[config.mk]
export PLATFORM = ihp-sg13g2
export DESIGN_NAME = stencil_input_streamer
export DESIGN_NICKNAME = d
export VERILOG_FILES = /design/src/rtl/stencil_stream_pkg.sv /design/src/rtl/stencil_sync_fifo.sv /design/src/rtl/stencil_input_streamer.sv
export SDC_FILE = /design/constraint.sdc
export NUM_CORES = 1
export LEC_CHECK = 0
export BUFFER_PORTS_ARGS = -buffer_cell sg13g2_buf_4
export CELL_PAD_IN_SITES_DETAIL_PLACEMENT = 0
export CELL_PAD_IN_SITES_GLOBAL_PLACEMENT = 1
export CORE_AREA = 18 18 200 338
export DETAILED_ROUTE_END_ITERATION = 6
export DIE_AREA = 0 0 218 356
export PLACE_DENSITY = 0.85
export SYNTH_ARGS = -nofsm -noshare
export SYNTH_HDL_FRONTEND = slang
export SYNTH_SLANG_ARGS = --single-unit
[constraint.sdc]
create_clock -name clk -period 1.4 [get_ports clk]
set_clock_uncertainty 0.15 [all_clocks]
set_input_delay 0.07 -clock clk [delete_from_list [all_inputs] [get_ports clk]]
set_output_delay 0.07 -clock clk [all_outputs]
set_load 0.02 [all_outputs]
[src/rtl/stencil_stream_pkg.sv]
// ============================================================================
// Module  : stencil_stream_pkg
// Purpose : Shared defaults, FSM state encoding and width helpers for the
//           stencil input streamer.
// Rev     : 1.0  initial release
// ============================================================================
`default_nettype none

package stencil_stream_pkg;

    localparam int DATA_W_DEFAULT = 16;

    typedef enum logic [1:0] {
        ST_IDLE   = 2'd0,
        ST_PRIME  = 2'd1,
        ST_STREAM = 2'd2
    } state_e;

    // Occupancy counters need one extra bit so that "full" is representable.
    function automatic int count_width(input int depth);
        return $clog2(depth) + 1;
    endfunction

    function automatic int index_width(input int n);
        return (n > 1) ? $clog2(n) : 1;
    endfunction

endpackage

`default_nettype wire

[src/rtl/stencil_sync_fifo.sv]
// ============================================================================
// Module  : stencil_sync_fifo
// Purpose : Single-clock first-word-fall-through FIFO with occupancy output.
// Rev     : 1.0  initial release
// ============================================================================
`default_nettype none

module stencil_sync_fifo
    import stencil_stream_pkg::*;
#(
    parameter int DATA_W = DATA_W_DEFAULT,
    parameter int DEPTH  = 16
) (
    input  logic                          clk,
    input  logic                          rst_n,
    input  logic                          clr_i,
    input  logic                          push_i,
    input  logic [DATA_W-1:0]             wdata_i,
    input  logic                          pop_i,
    output logic [DATA_W-1:0]             rdata_o,
    output logic [count_width(DEPTH)-1:0] count_o
);

    localparam int PTR_W = index_width(DEPTH);
    localparam int CNT_W = count_width(DEPTH);

    logic [DATA_W-1:0] mem_q [DEPTH];
    logic [PTR_W-1:0]  wr_ptr_q;
    logic [PTR_W-1:0]  rd_ptr_q;
    logic [CNT_W-1:0]  count_q;

    // Caller guarantees push only when not full and pop only when not empty.
    always_ff @(posedge clk) begin
        if (!rst_n || clr_i) begin
            wr_ptr_q <= '0;
            rd_ptr_q <= '0;
            count_q  <= '0;
        end else begin
            if (push_i) begin
                wr_ptr_q <= wr_ptr_q + PTR_W'(1);
            end
            if (pop_i) begin
                rd_ptr_q <= rd_ptr_q + PTR_W'(1);
            end
            count_q <= count_q + CNT_W'(push_i) - CNT_W'(pop_i);
        end
    end

    always_ff @(posedge clk) begin
        if (push_i) begin
            mem_q[wr_ptr_q] <= wdata_i;
        end
    end

    assign rdata_o = mem_q[rd_ptr_q];
    assign count_o = count_q;

endmodule

`default_nettype wire

[src/rtl/stencil_input_streamer.sv]
// ============================================================================
// Module  : stencil_input_streamer
// Purpose : Host-to-accelerator pixel streamer with priming FSM, frame counter
//           and sticky underflow flag. INPUT_STREAMER_CHECKSUM_EN adds a
//           per-frame wrapping checksum of served words.
// Rev     : 1.0  initial release
// ============================================================================
`default_nettype none

module stencil_input_streamer
    import stencil_stream_pkg::*;
#(
    parameter int DATA_W       = DATA_W_DEFAULT,
    parameter int DEPTH        = 16,
    parameter int PRIME_LEVEL  = 8,
    parameter int FRAME_PIXELS = 4096
) (
    input  logic                            clk,
    input  logic                            rst_n,
    input  logic                            flush,
    input  logic                            in_valid,
    input  logic [DATA_W-1:0]               in_data,
    output logic                            in_ready,
    input  logic                            read_en,
    output logic [DATA_W-1:0]               read_data,
    output logic                            primed,
    output logic                            frame_done,
    output logic                            underflow,
    output logic [$clog2(FRAME_PIXELS)-1:0] pixel_count
`ifdef INPUT_STREAMER_CHECKSUM_EN
    ,
    output logic [DATA_W-1:0]               checksum,
    output logic [DATA_W-1:0]               checksum_last
`endif
);

    localparam int                CNT_W    = count_width(DEPTH);
    localparam int                PIX_W    = $clog2(FRAME_PIXELS);
    localparam logic [PIX_W-1:0]  LAST_PIX = PIX_W'(FRAME_PIXELS - 1);

    state_e            state_q;
    state_e            state_d;
    logic [PIX_W-1:0]  pixel_count_q;
    logic              frame_done_q;
    logic              underflow_q;
    logic [DATA_W-1:0] last_word_q;

    logic [CNT_W-1:0]  w_fifo_count;
    logic [DATA_W-1:0] w_fifo_head;
    logic              w_empty;
    logic              w_push;
    logic              w_pop;
    logic              w_frame_end;

    assign w_empty     = (w_fifo_count == '0);
    assign in_ready    = (w_fifo_count != CNT_W'(DEPTH));
    assign w_push      = in_valid && in_ready;
    assign w_pop       = read_en && !w_empty;
    assign w_frame_end = read_en && (pixel_count_q == LAST_PIX);

    stencil_sync_fifo #(
        .DATA_W (DATA_W),
        .DEPTH  (DEPTH)
    ) u_fifo (
        .clk     (clk),
        .rst_n   (rst_n),
        .clr_i   (flush),
        .push_i  (w_push),
        .wdata_i (in_data),
        .pop_i   (w_pop),
        .rdata_o (w_fifo_head),
        .count_o (w_fifo_count)
    );

    always_comb begin
        state_d = state_q;
        case (state_q)
            ST_IDLE:   if (w_push)                                state_d = ST_PRIME;
            ST_PRIME:  if (w_fifo_count >= CNT_W'(PRIME_LEVEL))   state_d = ST_STREAM;
            ST_STREAM: if (w_frame_end)                           state_d = ST_IDLE;
            default:                                              state_d = ST_IDLE;
        endcase
    end

    // An empty-FIFO read still consumes an accelerator cycle, so the frame
    // counter advances on every read_en, not only on real pops.
    always_ff @(posedge clk) begin
        if (!rst_n || flush) begin
            state_q       <= ST_IDLE;
            pixel_count_q <= '0;
            frame_done_q  <= 1'b0;
            underflow_q   <= 1'b0;
            last_word_q   <= '0;
        end else begin
            state_q      <= state_d;
            frame_done_q <= w_frame_end;
            if (read_en) begin
                pixel_count_q <= w_frame_end ? '0 : pixel_count_q + PIX_W'(1);
            end
            if (read_en && w_empty) begin
                underflow_q <= 1'b1;
            end
            if (w_pop) begin
                last_word_q <= w_fifo_head;
            end
        end
    end

    assign read_data   = w_empty ? last_word_q : w_fifo_head;
    assign primed      = (state_q == ST_STREAM);
    assign frame_done  = frame_done_q;
    assign underflow   = underflow_q;
    assign pixel_count = pixel_count_q;

`ifdef INPUT_STREAMER_CHECKSUM_EN
    logic [DATA_W-1:0] checksum_q;
    logic [DATA_W-1:0] checksum_last_q;
    logic [DATA_W-1:0] w_sum_next;

    assign w_sum_next = checksum_q + (w_pop ? w_fifo_head : '0);

    always_ff @(posedge clk) begin
        if (!rst_n || flush) begin
            checksum_q      <= '0;
            checksum_last_q <= '0;
        end else if (w_frame_end) begin
            checksum_q      <= '0;
            checksum_last_q <= w_sum_next;
        end else begin
            checksum_q      <= w_sum_next;
        end
    end

    assign checksum      = checksum_q;
    assign checksum_last = checksum_last_q;
`endif

endmodule

`default_nettype wire

== Yosys cells after proc, flatten, opt, wreduce, memory -nomap -nowiden ==
Memory sizes are Yosys's and may differ from the RTL's. A register that Yosys moved wholly into a read port is not among the register bits.
Cells that the tools add are included.

* RAM bits: 256
* Flip-flop bits (word level): 45
* Output and inout port bits: 32
* Input bits: 21
* Memories kept: 1

* Magnitude comparators: 1
* Equality and inequality tests: 7
* Add/subtract/negate cells: 5
* Multiplexer cells: 10
* Reduce and logical (&&, ||, !) cells: 10

{| class="wikitable"
|+ Memories
! name !! words !! bits a word !! rd ports !! clocked after memory_dff !! write ports !! line !! RTL
|-
| u_fifo.mem_q || 16 || 16 || 1 || 1 || 1 || stencil_sync_fifo.sv:27 || <nowiki>logic [DATA_W-1:0] mem_q [DEPTH];</nowiki>
|}

{| class="wikitable"
|+ Operators with widths
! operator !! number
|-
| $mux W16 || 1
|-
| $add A12 B1 Y12 const B || 1
|-
| $eq A12 B12 Y1 const B || 1
|-
| $mux W12 || 1
|-
| $add A4 B1 Y4 const B || 2
|-
| $mux W4 || 2
|-
| $mux W2 || 3
|-
| $pmux W2 S3 || 1
|-
| $add A5 B1 Y5 || 1
|-
| $ge A5 B4 Y1 const B || 1
|-
| $logic_not A5 Y1 || 1
|-
| $ne A5 B5 Y1 const B || 1
|-
| $sub A5 B1 Y5 || 1
|-
| $logic_and A1 B1 Y1 || 4
|-
| $ne A2 B1 Y1 const B || 2
|-
| $reduce_and A3 Y1 || 1
|-
| $eq A2 B1 Y1 const B || 1
|-
| $eq A2 B2 Y1 const B || 1
|-
| $logic_not A1 Y1 || 2
|-
| $logic_not A2 Y1 || 1
|-
| $mux W1 || 2
|-
| $ne A2 B2 Y1 const B || 1
|-
| $logic_or A1 B1 Y1 || 1
|}

== Logic depth before layout (Yosys ltp) ==
Gate-level depths: netlist (run 1).

* Depth after elaboration: 5
* Mapped depth: 9
* Depth with buffers taken out: 4

== Cells and area by module ==
A second synthesis (run 1) with hierarchy kept.

* Cell total of the unflattened synthesis: 989
* Area, all modules: 26710.3 sq um

{| class="wikitable"
|+ Modules (own cells, without submodules)
! module !! seq. area each (sq um) !! area each (sq um) !! cells an instance !! instances
|-
| stencil_sync_fifo || 13373.9 || 23382.7 || 809 || 1
|-
| stencil_input_streamer || 1567.6 || 3327.6 || 180 || 1
|}

== Worst setup path before layout (run 1) ==
Ideal clock, no wire load.

* Path kind: register to register
* Start point: register u_fifo.count_q[2] (netlist: u_fifo.count_o[2])
* End point: memory u_fifo.mem_q[5][10] in the netlist's numbering
* Stages on the path, launching flop included: 10
* Library setup time: 0.122 ns
* Clock period less this slack: 1.463 ns
* Arrival: 1.192 ns
* Slack: -0.063 ns
* Buffers on the path: 5
* Required time: 1.128 ns
* Cells stage by stage: dfrbpq_1 -> buf_16 -> nor4_2 -> a21oi_2 -> buf_8 -> buf_16 -> nand3_1 -> buf_8 -> buf_16 -> mux2_1

* Cells in the longest elaborated chain, start to end: 4

{| class="wikitable"
|+ Ends and longest elaborated chain
! element !! line !! RTL
|-
| from (decl) || stencil_sync_fifo.sv:30 || <nowiki>logic [CNT_W-1:0] count_q;</nowiki>
|-
| from (signal assigned) || stencil_sync_fifo.sv:45 || <nowiki>count_q <= count_q + CNT_W'(push_i) - CNT_W'(pop_i);</nowiki>
|-
| $ne A5 B5 Y1 || stencil_input_streamer.sv:56 || <nowiki>assign in_ready = (w_fifo_count != CNT_W'(DEPTH));</nowiki>
|-
| $logic_and A1 B1 Y1 || stencil_input_streamer.sv:57 || <nowiki>assign w_push = in_valid && in_ready;</nowiki>
|-
| $mux W1 || stencil_sync_fifo.sv:50 || <nowiki>if (push_i) begin</nowiki>
|-
| $mux W1 (implied by the code) || stencil_sync_fifo.sv:51 || <nowiki>mem_q[wr_ptr_q] <= wdata_i;</nowiki>
|-
| to (decl) || stencil_sync_fifo.sv:27 ||
|}

No other way between the ends.

==> implementation parameters, run 1 <==
Parameter                              Value

Run status
  Result of the run    finished with violations
  Violations in the final reports    setup timing

STA
  Worst-margin pin slew    about 450 ps
  Final-report hold violation count    0
  Setup repair after global routing missed its margin    true
  Maximum clock frequency    a little over 0.6 GHz
  Normalized max-slew margin    between 80% and 90%
  Final period utilization    116%
  Slew Limit Fails    0
  Post-route setup slack    -224 ps
  Final number of setup-violating endpoints    between 200 and 300
  Max-fanout violation count    0
  Final worst path period need    about 1600 ps

Setup path
  FF-to-FF path depth    8
  Sort of element at the end of the critical path    primary output
  Launching element type of the critical path    flip-flop
  Crit path cell chain    buf_8 -> buf_4 -> mux4_1 -> mux2_1 -> a22oi_1 -> nand2_2 -> buf_4
  Crit Reg-Reg Endpoint    u_fifo.mem_q[13][7]$_DFFE_PP_
  Stages on the worst setup path    7
  Worst path arrival time    roughly 1400 ps
  Endpoint of the worst setup timing path    read_data[0]
  Crit-path leading delay family    multiplexers
  FF-to-FF setup slack    -160 ps
  Crit path buffers/inverters    3
  CP max stage cell    mux4_1
  Required time reported for the critical path endpoint    1180 ps
  CP max stage delay    approximately 230 ps
  Startpoint-to-endpoint class of the critical path    flip-flop to primary output
  Most frequent CP cell    buf_4
  Worst r2r src    u_fifo.count_o[1]$_SDFF_PP0_
  Largest driver fanout on the critical path    8

Pwr
  Overall Power    about 21000 uW
  Combinational group share of total power    5.6%
  Power Internal    approximately 18000 uW
  Part of the power in the clock network    approximately 37%
  Net switching power    approximately 3300 uW
  Power per standard cell area    619 nW/um2
  Reported leakage power    approximately 1.8 uW
  Fraction of power spent switching nets    between 10% and 20%
  Worst-case vdd ir drop    7540 uV
  Proportion of power drawn by flip-flops and latches    between 50% and 60%

Floorplan
  IO Pins    53
  Well Taps    0
  Die outline area    77600 um2
  Effective utilization at floorplan    between 40 and 50%
  Placeable core region    57600 um2
  Rows    between 80 and 90
  Die W    ~220 um
  Y dimension of the die    ~360 um

Logic synthesis
  Portion of the post-synthesis area used by sequential elements    about 55%
  Post-synthesis instance total    between 1000 and 1500
  Average cell area after synthesis    26.1 um2
  Warnings, synthesis    1
  Seq cells post-synth    between 300 and 400
  Distinct cells, synth    36
  Synth Cell Area    ~27000 um2

Layout
  Ratio of cells with drive above 1 in the final layout    about 17%
  # nets final    roughly 1600
  Final core utilization    59.8%
  Area delta synth->final    26.4%
  Count of inserted antenna diode cells    0

Global route
  Vias in the first global route    slightly below 10000
  Congestion Overflow GR    0
  First-pass GRT wire length    approximately 77000 um
  Maximum number of pins on one net before global-route repair    9
  Number of antenna violations at the first check in global routing    0
  Tot GR Track Use    between 8 and 9%

Drt
  DR vias/cell    6.05
  Total number of vias    9490
  Total routed wirelength    ~52000 um
  Remaining routing DRC violations    0
  Antenna Nets Post-Route    0
  Detailed Routing Iterations Pass 1    5
  Avg WL per Cell    ~33 um
  DRT iter0 DRCs    between 400 and 500

CTS
  H-tree lvl count    3
  Clock tree from TritonCTS    done
  Clock sinks    ~310
  Total clock buffers created by CTS    48
  CTS clk-pin slew, worst paths    about 20 ps
  Clock root cell    buf_16
  Maximum number of buffers from clock root to sink    3
  Later-pin clock latency in the skew report    270 ps

Flow run
  Max-cap violation count    0

Place
  Count of buffers from port buffering    52
  Hpwl dp    between 30000 and 40000 um
  Routability Congestion    0.494
  Pre-CTS setup slack    -144 ps

Min path
  Start point of the worst min-delay path    in_valid
  Hold Crit Class    primary input to flip-flop
## per-stage QoR
step           hold WS [ps]  cells  cell area, um2  TNS (ps)
2_1_floorplan          92.0   1348           29500     -1830
3_3_place_gp            105   1468           30100     -6750
3_5_place_dp            121   1468           30100    -12460
4_1_cts                14.4   1568           33900    -11400
5_1_grt                32.4   1568           34500    -39190
6_report               59.2   1568           34500    -22900
## registers in the layout, indices dropped and copies added, names as in the netlist, named ones only
name and count:
u_fifo.count_o 5, u_fifo.mem_q 256, pixel_count 12, last_word_q 16
frame_done 1, state_q 2, u_fifo.rd_ptr_q 4, u_fifo.wr_ptr_q 4
underflow 1
## cell usage after synthesis
cell type / count / area share (%)
buf_8: 36 / 3.1
or2_1: 1 / 0.033
a21oi_1: 8 / 0.27
tiehi: 1 / 0.027
dfrbpq_1: 305 / 55
nor2_1: 30 / 0.80
buf_4: 16 / 0.85
a22oi_1: 17 / 0.68
mux4_1: 64 / 8.9
a21oi_2: 3 / 0.16
mux2_2: 9 / 0.66
buf_1: 35 / 0.93
inv_1: 8 / 0.16
or3_2: 1 / 0.053
and3_1: 1 / 0.047
or3_1: 1 / 0.047
nor2b_1: 7 / 0.23
nand2_1: 38 / 1.0
buf_16: 12 / 2.0
nand4_1: 7 / 0.28
xor2_1: 6 / 0.32
xnor2_1: 6 / 0.32
and2_1: 11 / 0.37
buf_2: 20 / 0.67
and4_1: 4 / 0.21
mux2_1: 291 / 19
nand2b_1: 2 / 0.067
nor4_1: 1 / 0.040
o21ai_1: 8 / 0.27
or4_2: 1 / 0.060
nand3b_1: 3 / 0.14
nor2_2: 1 / 0.040
and4_2: 1 / 0.060
nor3_1: 6 / 0.20
nor4_2: 1 / 0.080
nand3_1: 82 / 2.7
## power groups by stage
| stage | Sequential, uW | Clock, uW | Combinational (uW) |
|---|---|---|---|
| 4_1_cts | 12300 | 7870 | 1140 |
| 3_5_place_dp | 12400 | 0 | 1030 |
| 2_1_floorplan | 12300 | 0 | 774 |
| 6_report | 12300 | 7840 | 1190 |
| 3_3_place_gp | 12400 | 0 | 1020 |
| 5_1_grt | 12300 | 8180 | 1290 |
## area by class of cell
cell class                      instances  area (um2)
Timing Repair Buffer                  288        4680
Inverter                                8        43.5
Tie cell                              305        2210
Sequential cell                       305       15000
Fill cell                            2686       23100
Clock inverter                          1        5.44
Multi-Input combinational cell        611       10300
Clock buffer                           50        2270
## worst min path at each step
stage / to / slack (ps) / depth (start not counted)
2_1_floorplan: state_q[0]$_SDFFE_PP0P_ / 90 / 1
3_3_place_gp: state_q[0]$_SDFFE_PP0P_ / 110 / 1
3_5_place_dp: state_q[0]$_SDFFE_PP0P_ / 120 / 1
4_1_cts: u_fifo.mem_q[7][15]$_DFFE_PP_ / 10 / 4
5_1_grt: state_q[1]$_SDFFE_PP0P_ / 30 / 4
6_report: u_fifo.count_o[2]$_SDFF_PP0_ / 60 / 5
## kinds of logic after synthesis
kind of cell | after synthesis | synth area share [%]
AND/OR/NAND/NOR | 199 | 6.49
flip-flops | 305 | 54.8
other | 1 | 0.0266
buffers and inverters | 127 | 7.72
multiplexers | 364 | 29.0
AO/OA/AOI/OAI | 36 | 1.37
XOR/XNOR | 12 | 0.639
## layer usage
layer	GRT usage (%)	vias up	routed length, um
Metal5	0	-	2
Metal4	0.555	2	1700
Metal3	11.9	237	19800
Metal2	24.3	4394	30900
Metal1	-	4857	-
## cells in the final DEF, fill, tap and decap left out, types with 30 or more instances in the layout
cell type / count
buf_4: 66
nand3_1: 82
tiehi: 305
buf_1: 100
mux2_1: 278
buf_8: 48
buf_16: 79
nor2_1: 30
mux4_1: 64
dfrbpq_1: 300
## worst register-to-register path: stages (launching register included)
cell and delay [ps]:
dfrbpq_2 200, buf_8 80, nor4_2 40, buf_2 80
a21oi_2 150, buf_2 150, and4_2 260, buf_8 140
mux2_1 180
## what timing repair did
action | CTS | global route
pin swaps | 35 | 17
hold endpoints to repair | 144 | 0
setup buffers | 30 | 15
hold buffers | 19 | 0
resized for setup | 117 | 54
endpoints found under the setup margin | 252 | 294
(Power assumes the default switching activity.)
==> inputs of run 2 (changes only) <==
--- a/config.mk
+++ b/config.mk
@@ -8,9 +8,9 @@
 export BUFFER_PORTS_ARGS = -buffer_cell sg13g2_buf_4
 export CELL_PAD_IN_SITES_DETAIL_PLACEMENT = 0
 export CELL_PAD_IN_SITES_GLOBAL_PLACEMENT = 1
-export CORE_AREA = 18 18 200 338
+export CORE_AREA = 18 18 196 331
 export DETAILED_ROUTE_END_ITERATION = 6
-export DIE_AREA = 0 0 218 356
+export DIE_AREA = 0 0 214 349
 export PLACE_DENSITY = 0.85
 export SYNTH_ARGS = -nofsm -noshare
 export SYNTH_HDL_FRONTEND = slang
==> constraint.sdc (replaced) <==
create_clock -name clk -period 1.7 [get_ports clk]
set_clock_uncertainty 0.15 [all_clocks]
set_input_delay 0.085 -clock clk [delete_from_list [all_inputs] [get_ports clk]]
set_output_delay 0.085 -clock clk [all_outputs]
set_load 0.02 [all_outputs]
==> run 2 against run 1 <==
Net effect:
- the run now ends clean
- sequential power is 18% lower
- die area fell by 3.8%
- critical path depth is 1 higher
- critical path type unchanged
- clock power decreased by 18%
- combinational power decreased by 24%
==> implementation parameters, run 2 (synthesis results as in run 1) <==
Parameter                              Value

Global route
  Number of antenna violations at the first check in global routing    0
  Tot GR Track Use    slightly below 9%
  Congestion Overflow GR    0
  Vias in the first global route    roughly 9700
  Maximum number of pins on one net before global-route repair    9
  First-pass GRT wire length    between 70000 and 80000 um

Min path
  Hold Crit Class    primary input to flip-flop
  Start point of the worst min-delay path    rst_n

Setup path
  CP max stage delay    around 230 ps
  Largest driver fanout on the critical path    7
  Required time reported for the critical path endpoint    ~1500 ps
  Crit path buffers/inverters    4
  Launching element type of the critical path    flip-flop
  Crit path cell chain    buf_16 -> buf_16 -> buf_16 -> mux4_1 -> mux2_1 -> a22oi_1 -> nand2_2 -> buf_8
  Crit-path leading delay family    buffers and inverters
  CP max stage cell    mux4_1
  Worst path arrival time    1440 ps
  Worst r2r src    u_fifo.count_o[0]$_SDFF_PP0_
  Sort of element at the end of the critical path    primary output
  Startpoint-to-endpoint class of the critical path    flip-flop to primary output
  Most frequent CP cell    buf_16

CTS
  Clock sinks    between 300 and 400
  H-tree lvl count    3
  CTS clk-pin slew, worst paths    roughly 20 ps
  Total clock buffers created by CTS    48
  Clock root cell    buf_16
  Clock tree from TritonCTS    done
  Later-pin clock latency in the skew report    approximately 270 ps
  Maximum number of buffers from clock root to sink    3

Drt
  DRT Metal2 WL    about 29000 um
  Detailed Routing Iterations Pass 1    5
  Avg WL per Cell    roughly 32 um
  Metal3 Routed Length    18700 um
  Remaining routing DRC violations    0
  Antenna Nets Post-Route    0
  DR vias/cell    between 5 and 6
  Metal4 wirelength from detailed routing    roughly 1500 um
  Total routed wirelength    between 40000 and 50000 um
  Total number of vias    slightly above 9000
  DRT iter0 DRCs    445

Place
  Count of buffers from port buffering    52
  Routability Congestion    about 0.48
  Standard cell area after detailed placement    approximately 30000 um2
  Hpwl dp    36600 um

Layout
  Area delta synth->final    21.9%
  Commonest cells after routing, fill and taps aside    305 x tiehi, 298 x dfrbpq_1, 281 x mux2_1
  Filler cells    2556
  Ratio of cells with drive above 1 in the final layout    between 15 and 20%
  Most common cell after layout, fill and taps aside    tiehi
  Top register by number of flip-flops    u_fifo.mem_q
  Final design area excluding fillers    33200 um2
  Count of inserted antenna diode cells    0
  Final core utilization    60.4%
  Number of flip-flops under the largest register name    256
  Area of all sequential standard cells    between 10000 and 15000 um2
  Area used by multi-input combinational logic    slightly above 10000 um2
  # nets final    1559

Floorplan
  Die W    214 um
  Rows    between 80 and 90
  Effective utilization at floorplan    between 40% and 50%
  Y dimension of the die    between 300 and 400 um
  Placeable core region    about 55000 um2
  Well Taps    0
  IO Pins    53
  Die outline area    74700 um2

STA
  Slew Limit Fails    0
  Maximum clock frequency    about 0.60 GHz
  Sum of negative setup slack    0 ps
  Setup repair after global routing missed its margin    true
  Final number of setup-violating endpoints    0
  Final-report hold violation count    0
  Hold slack    around 28 ps
  Final worst path period need    between 1500 and 2000 ps
  Worst-margin pin slew    355 ps
  Final period utilization    between 90% and 100%
  Normalized max-slew margin    approximately 86%
  Max-fanout violation count    0

Pwr
  Reported leakage power    1.64 uW
  Part of the power in the clock network    between 30% and 40%
  Proportion of power drawn by flip-flops and latches    a little under 60%
  Power per standard cell area    roughly 530 nW/um2
  Fraction of power spent switching nets    about 15%
  Worst-case vdd ir drop    6980 uV
  Combinational group share of total power    roughly 5.2%
  Power Internal    between 10000 and 15000 uW
  Net switching power    between 2000 and 3000 uW

Run status
  Result of the run    completed

Flow run
  Max-cap violation count    0
[run 2: cell types whose count changed in the layout (fill, tap and decap cells not counted), sizes merged]
cell,previous run,this run
dlygate4sd3,19,18
buf,319,291
[run 2: area by class of cell]
| type | instances | share of cell area [%] |
|---|---|---|
| sequential | 305 | 45.0 |
| multi-input combinational | 611 | 30.9 |
| timing repair buffer | 259 | 10.4 |
| clock buffer | 50 | 6.82 |
| tie | 305 | 6.66 |
| inverter | 8 | 0.131 |
| clock inverter | 1 | 0.0164 |
[run 2: repair_timing]
item | in CTS | in global routing
setup buffers | 17 | 14
setup endpoints to repair | 16 | 118
gates resized for setup | 51 | 41
pin swaps | 19 | 17
hold endpoints to repair | 99 | 0
hold buffers | 18 | 0
[run 2: power groups by stage]
| stage | combinational, uW | clock (uW) | sequential, uW |
|---|---|---|---|
| CTS | 874 | 6470 | 10100 |
| global placement | 805 | 0 | 10200 |
| global route | 982 | 6730 | 10100 |
| finish | 901 | 6430 | 10100 |
| detailed placement | 812 | 0 | 10200 |
| floorplan | 635 | 0 | 10200 |
[run 2: final timing paths]
path | end | slack, ps | cells after the start
min | flip-flop | 30 | 3
max reg2reg | u_fifo.rd_ptr_q[3]$_SDFFE_PP0P_ | 110 | 7
max | read_data[9] | 20 | 8
min reg2reg | state_q[0]$_SDFFE_PP0P_ | 120 | 1
[run 2: worst register-to-register path, delay by kind of cell (launching register included)]
kind / cells / stage delay (ps)
compound gates: 3 / 480
flops: 1 / 200
buf+inv: 3 / 380
simple gates: 1 / 230
[run 2: stage by stage]
step,setup slack (ps),cells,total power (uW)
floorplan,237,1348,10800
global placement,109,1439,11000
detailed placement,107,1439,11000
CTS,-27.2,1525,17500
global route,-111,1539,17800
finish,24.3,1539,17500
[run 2: layer usage]
metal,track usage (%),part of all wire (%),vias to the layer above
Metal1,-,-,4790
Metal3,12.3,38,181
Metal2,23.9,59,4260
Metal4,0.307,3.1,0
Metal5,0,0,-
==> inputs of run 3 (changes only) <==
--- a/config.mk
+++ b/config.mk
@@ -11,7 +11,7 @@
 export CORE_AREA = 18 18 196 331
 export DETAILED_ROUTE_END_ITERATION = 6
 export DIE_AREA = 0 0 214 349
-export PLACE_DENSITY = 0.85
+export PLACE_DENSITY_LB_ADDON = 0.1
 export SYNTH_ARGS = -nofsm -noshare
 export SYNTH_HDL_FRONTEND = slang
 export SYNTH_SLANG_ARGS = --single-unit
==> run 3 against run 2 <==
Net effect:
- sequential share of layout area is 0.47 points higher
- wire length rose by 2.4%
- via count fell by 1.9%
- non-clock buffer count fell by 15
- final cell count decreased by 0.97%
- combinational power down 2%
- register-to-register slack got worse by 30 ps
- clock-buffer cell count unchanged
- power hardly changed
- largest power group unchanged
==> implementation parameters, run 3 (synthesis results as in run 1) <==
Parameter                              Value

Run status
  Result of the run    completed

STA
  Final number of setup-violating endpoints    0
  Final worst path period need    around 1700 ps
  Hold slack    27.5 ps
  Final-report hold violation count    0
  Final period utilization    between 90% and 100%
  Setup repair after global routing missed its margin    true
  Maximum clock frequency    about 0.6 GHz
  Normalized max-slew margin    85.2%
  Worst-margin pin slew    roughly 370 ps
  Max-fanout violation count    0
  Slew Limit Fails    0

CTS
  Clock tree from TritonCTS    done
  H-tree lvl count    3
  Clock root cell    buf_16
  Clock sinks    approximately 300
  Later-pin clock latency in the skew report    roughly 270 ps
  Maximum number of buffers from clock root to sink    3
  CTS clk-pin slew, worst paths    about 20 ps
  Total clock buffers created by CTS    48

Setup path
  Largest driver fanout on the critical path    8
  Startpoint-to-endpoint class of the critical path    flip-flop to primary output
  Endpoint of the worst setup timing path    read_data[12]
  Sort of element at the end of the critical path    primary output
  Worst r2r src    u_fifo.count_o[2]$_SDFF_PP0_
  Crit Reg-Reg Endpoint    u_fifo.mem_q[13][5]$_DFFE_PP_
  Worst path arrival time    1440 ps
  FF-to-FF path depth    7
  Required time reported for the critical path endpoint    1460 ps
  FF-to-FF setup slack    80 ps
  Launching element type of the critical path    flip-flop

Layout
  Final core utilization    between 50 and 60%
  # nets final    between 1500 and 2000
  Most common cell after layout, fill and taps aside    tiehi
  Top register by number of flip-flops    u_fifo.mem_q
  Commonest cells after routing, fill and taps aside    305 x tiehi, 301 x dfrbpq_1, 284 x mux2_1
  Ratio of cells with drive above 1 in the final layout    about 14%
  Number of cells in the finished layout apart from fillers    ~1500
  Filler cells    2648
  Count of inserted antenna diode cells    0
  Number of flip-flops under the largest register name    ~260
  Area delta synth->final    20.6%

Floorplan
  Rows    82
  Placeable core region    around 55000 um2
  Y dimension of the die    ~350 um
  Effective utilization at floorplan    between 40% and 50%
  Die W    between 200 and 250 um
  IO Pins    between 50 and 60
  Well Taps    0
  Die outline area    between 70000 and 80000 um2

Global route
  First-pass GRT wire length    roughly 75000 um
  Tot GR Track Use    9.07%
  Vias in the first global route    roughly 9600
  Number of antenna violations at the first check in global routing    0
  Maximum number of pins on one net before global-route repair    9
  Congestion Overflow GR    0

Drt
  Remaining routing DRC violations    0
  Total routed wirelength    50600 um
  DR vias/cell    between 5 and 6
  Total number of vias    approximately 9100
  DRT iter0 DRCs    roughly 460
  Avg WL per Cell    33.2 um
  Detailed Routing Iterations Pass 1    5
  Antenna Nets Post-Route    0

Place
  Routability Congestion    around 0.47
  Count of placed standard cells including taps    1432
  Count of buffers from port buffering    52
  Hpwl dp    37700 um

Pwr
  Overall Power    approximately 17000 uW
  Reported leakage power    about 1.6 uW
  Power per standard cell area    530 nW/um2
  Worst-case vdd ir drop    between 7000 and 8000 uV

Min path
  Hold Crit Class    primary input to flip-flop
  Worst hold stages    3

Flow run
  Max-cap violation count    0
-- run 3: cell count changes in the layout (fill, tap and decap cells not counted) --
cell	before	now
nand2_2	9	8
buf_2	37	40
dfrbpq_2	7	4
nand2_1	29	30
mux2_1	281	284
buf_8	27	23
mux2_2	19	16
buf_1	102	95
buf_4	63	60
dfrbpq_1	298	301
buf_16	62	58
-- run 3: per-stage QoR --
step	setup TNS, ps	area (um2)	setup slack (ps)
final	0	32900	28.2
after global placement	-776	29700	-74.8
after detailed placement	-880	29700	-76.7
after CTS	-209	32600	-53.3
after global routing	-567	32900	-81.9
after floorplan	0	29500	237
-- run 3: power by group --
group	switching, uW	internal (uW)
combinational	421	461
clock	2150	4280
sequential	88.0	10000
-- run 3: metal layers --
layer | routed length (um) | vias to the layer above | GRT usage, %
Metal5 | 7 | - | 0
Metal2 | 29100 | 4127 | 23.9
Metal4 | 1310 | 2 | 0.324
Metal3 | 20200 | 160 | 13.1
Metal1 | - | 4769 | -
-- run 3: worst max-delay path, stage by stage (launching register included) --
cell and delay, ps:
dfrbpq_2 220, buf_2 120, buf_16 90, mux4_1 230, mux2_2 170, a22oi_1 130
nand2_2 100, buf_4 110
-- run 3: area by class of cell --
cell class / count / area, um2 / share of cell area (%)
clock inverters: 1 / 5.44 / 0.0166
clock buffers: 50 / 2270 / 6.90
multi-input cells: 611 / 10300 / 31.3
flip-flops and latches: 305 / 14900 / 45.5
tie cells: 305 / 2210 / 6.73
inverters: 8 / 43.5 / 0.132
repair buffers: 244 / 3120 / 9.50
-- run 3: how the worst min path moves through the flow --
stage,start,endpoint
global placement,state_q[1]$_SDFFE_PP0P_,state_q[0]$_SDFFE_PP0P_
CTS,flush,u_fifo.rd_ptr_q[0]$_SDFFE_PP0P_
detailed placement,state_q[1]$_SDFFE_PP0P_,state_q[0]$_SDFFE_PP0P_
finish,flush,u_fifo.rd_ptr_q[0]$_SDFFE_PP0P_
floorplan,state_q[1]$_SDFFE_PP0P_,state_q[0]$_SDFFE_PP0P_
global route,flush,flip-flop
-- run 3: timing repair --
item / CTS / global route
pin swaps: 8 / 16
gates resized for setup: 40 / 32
setup endpoints to repair: 34 / 28
hold buffers: 18 / 0
setup buffers: 11 / 13
hold endpoints to repair: 69 / 0
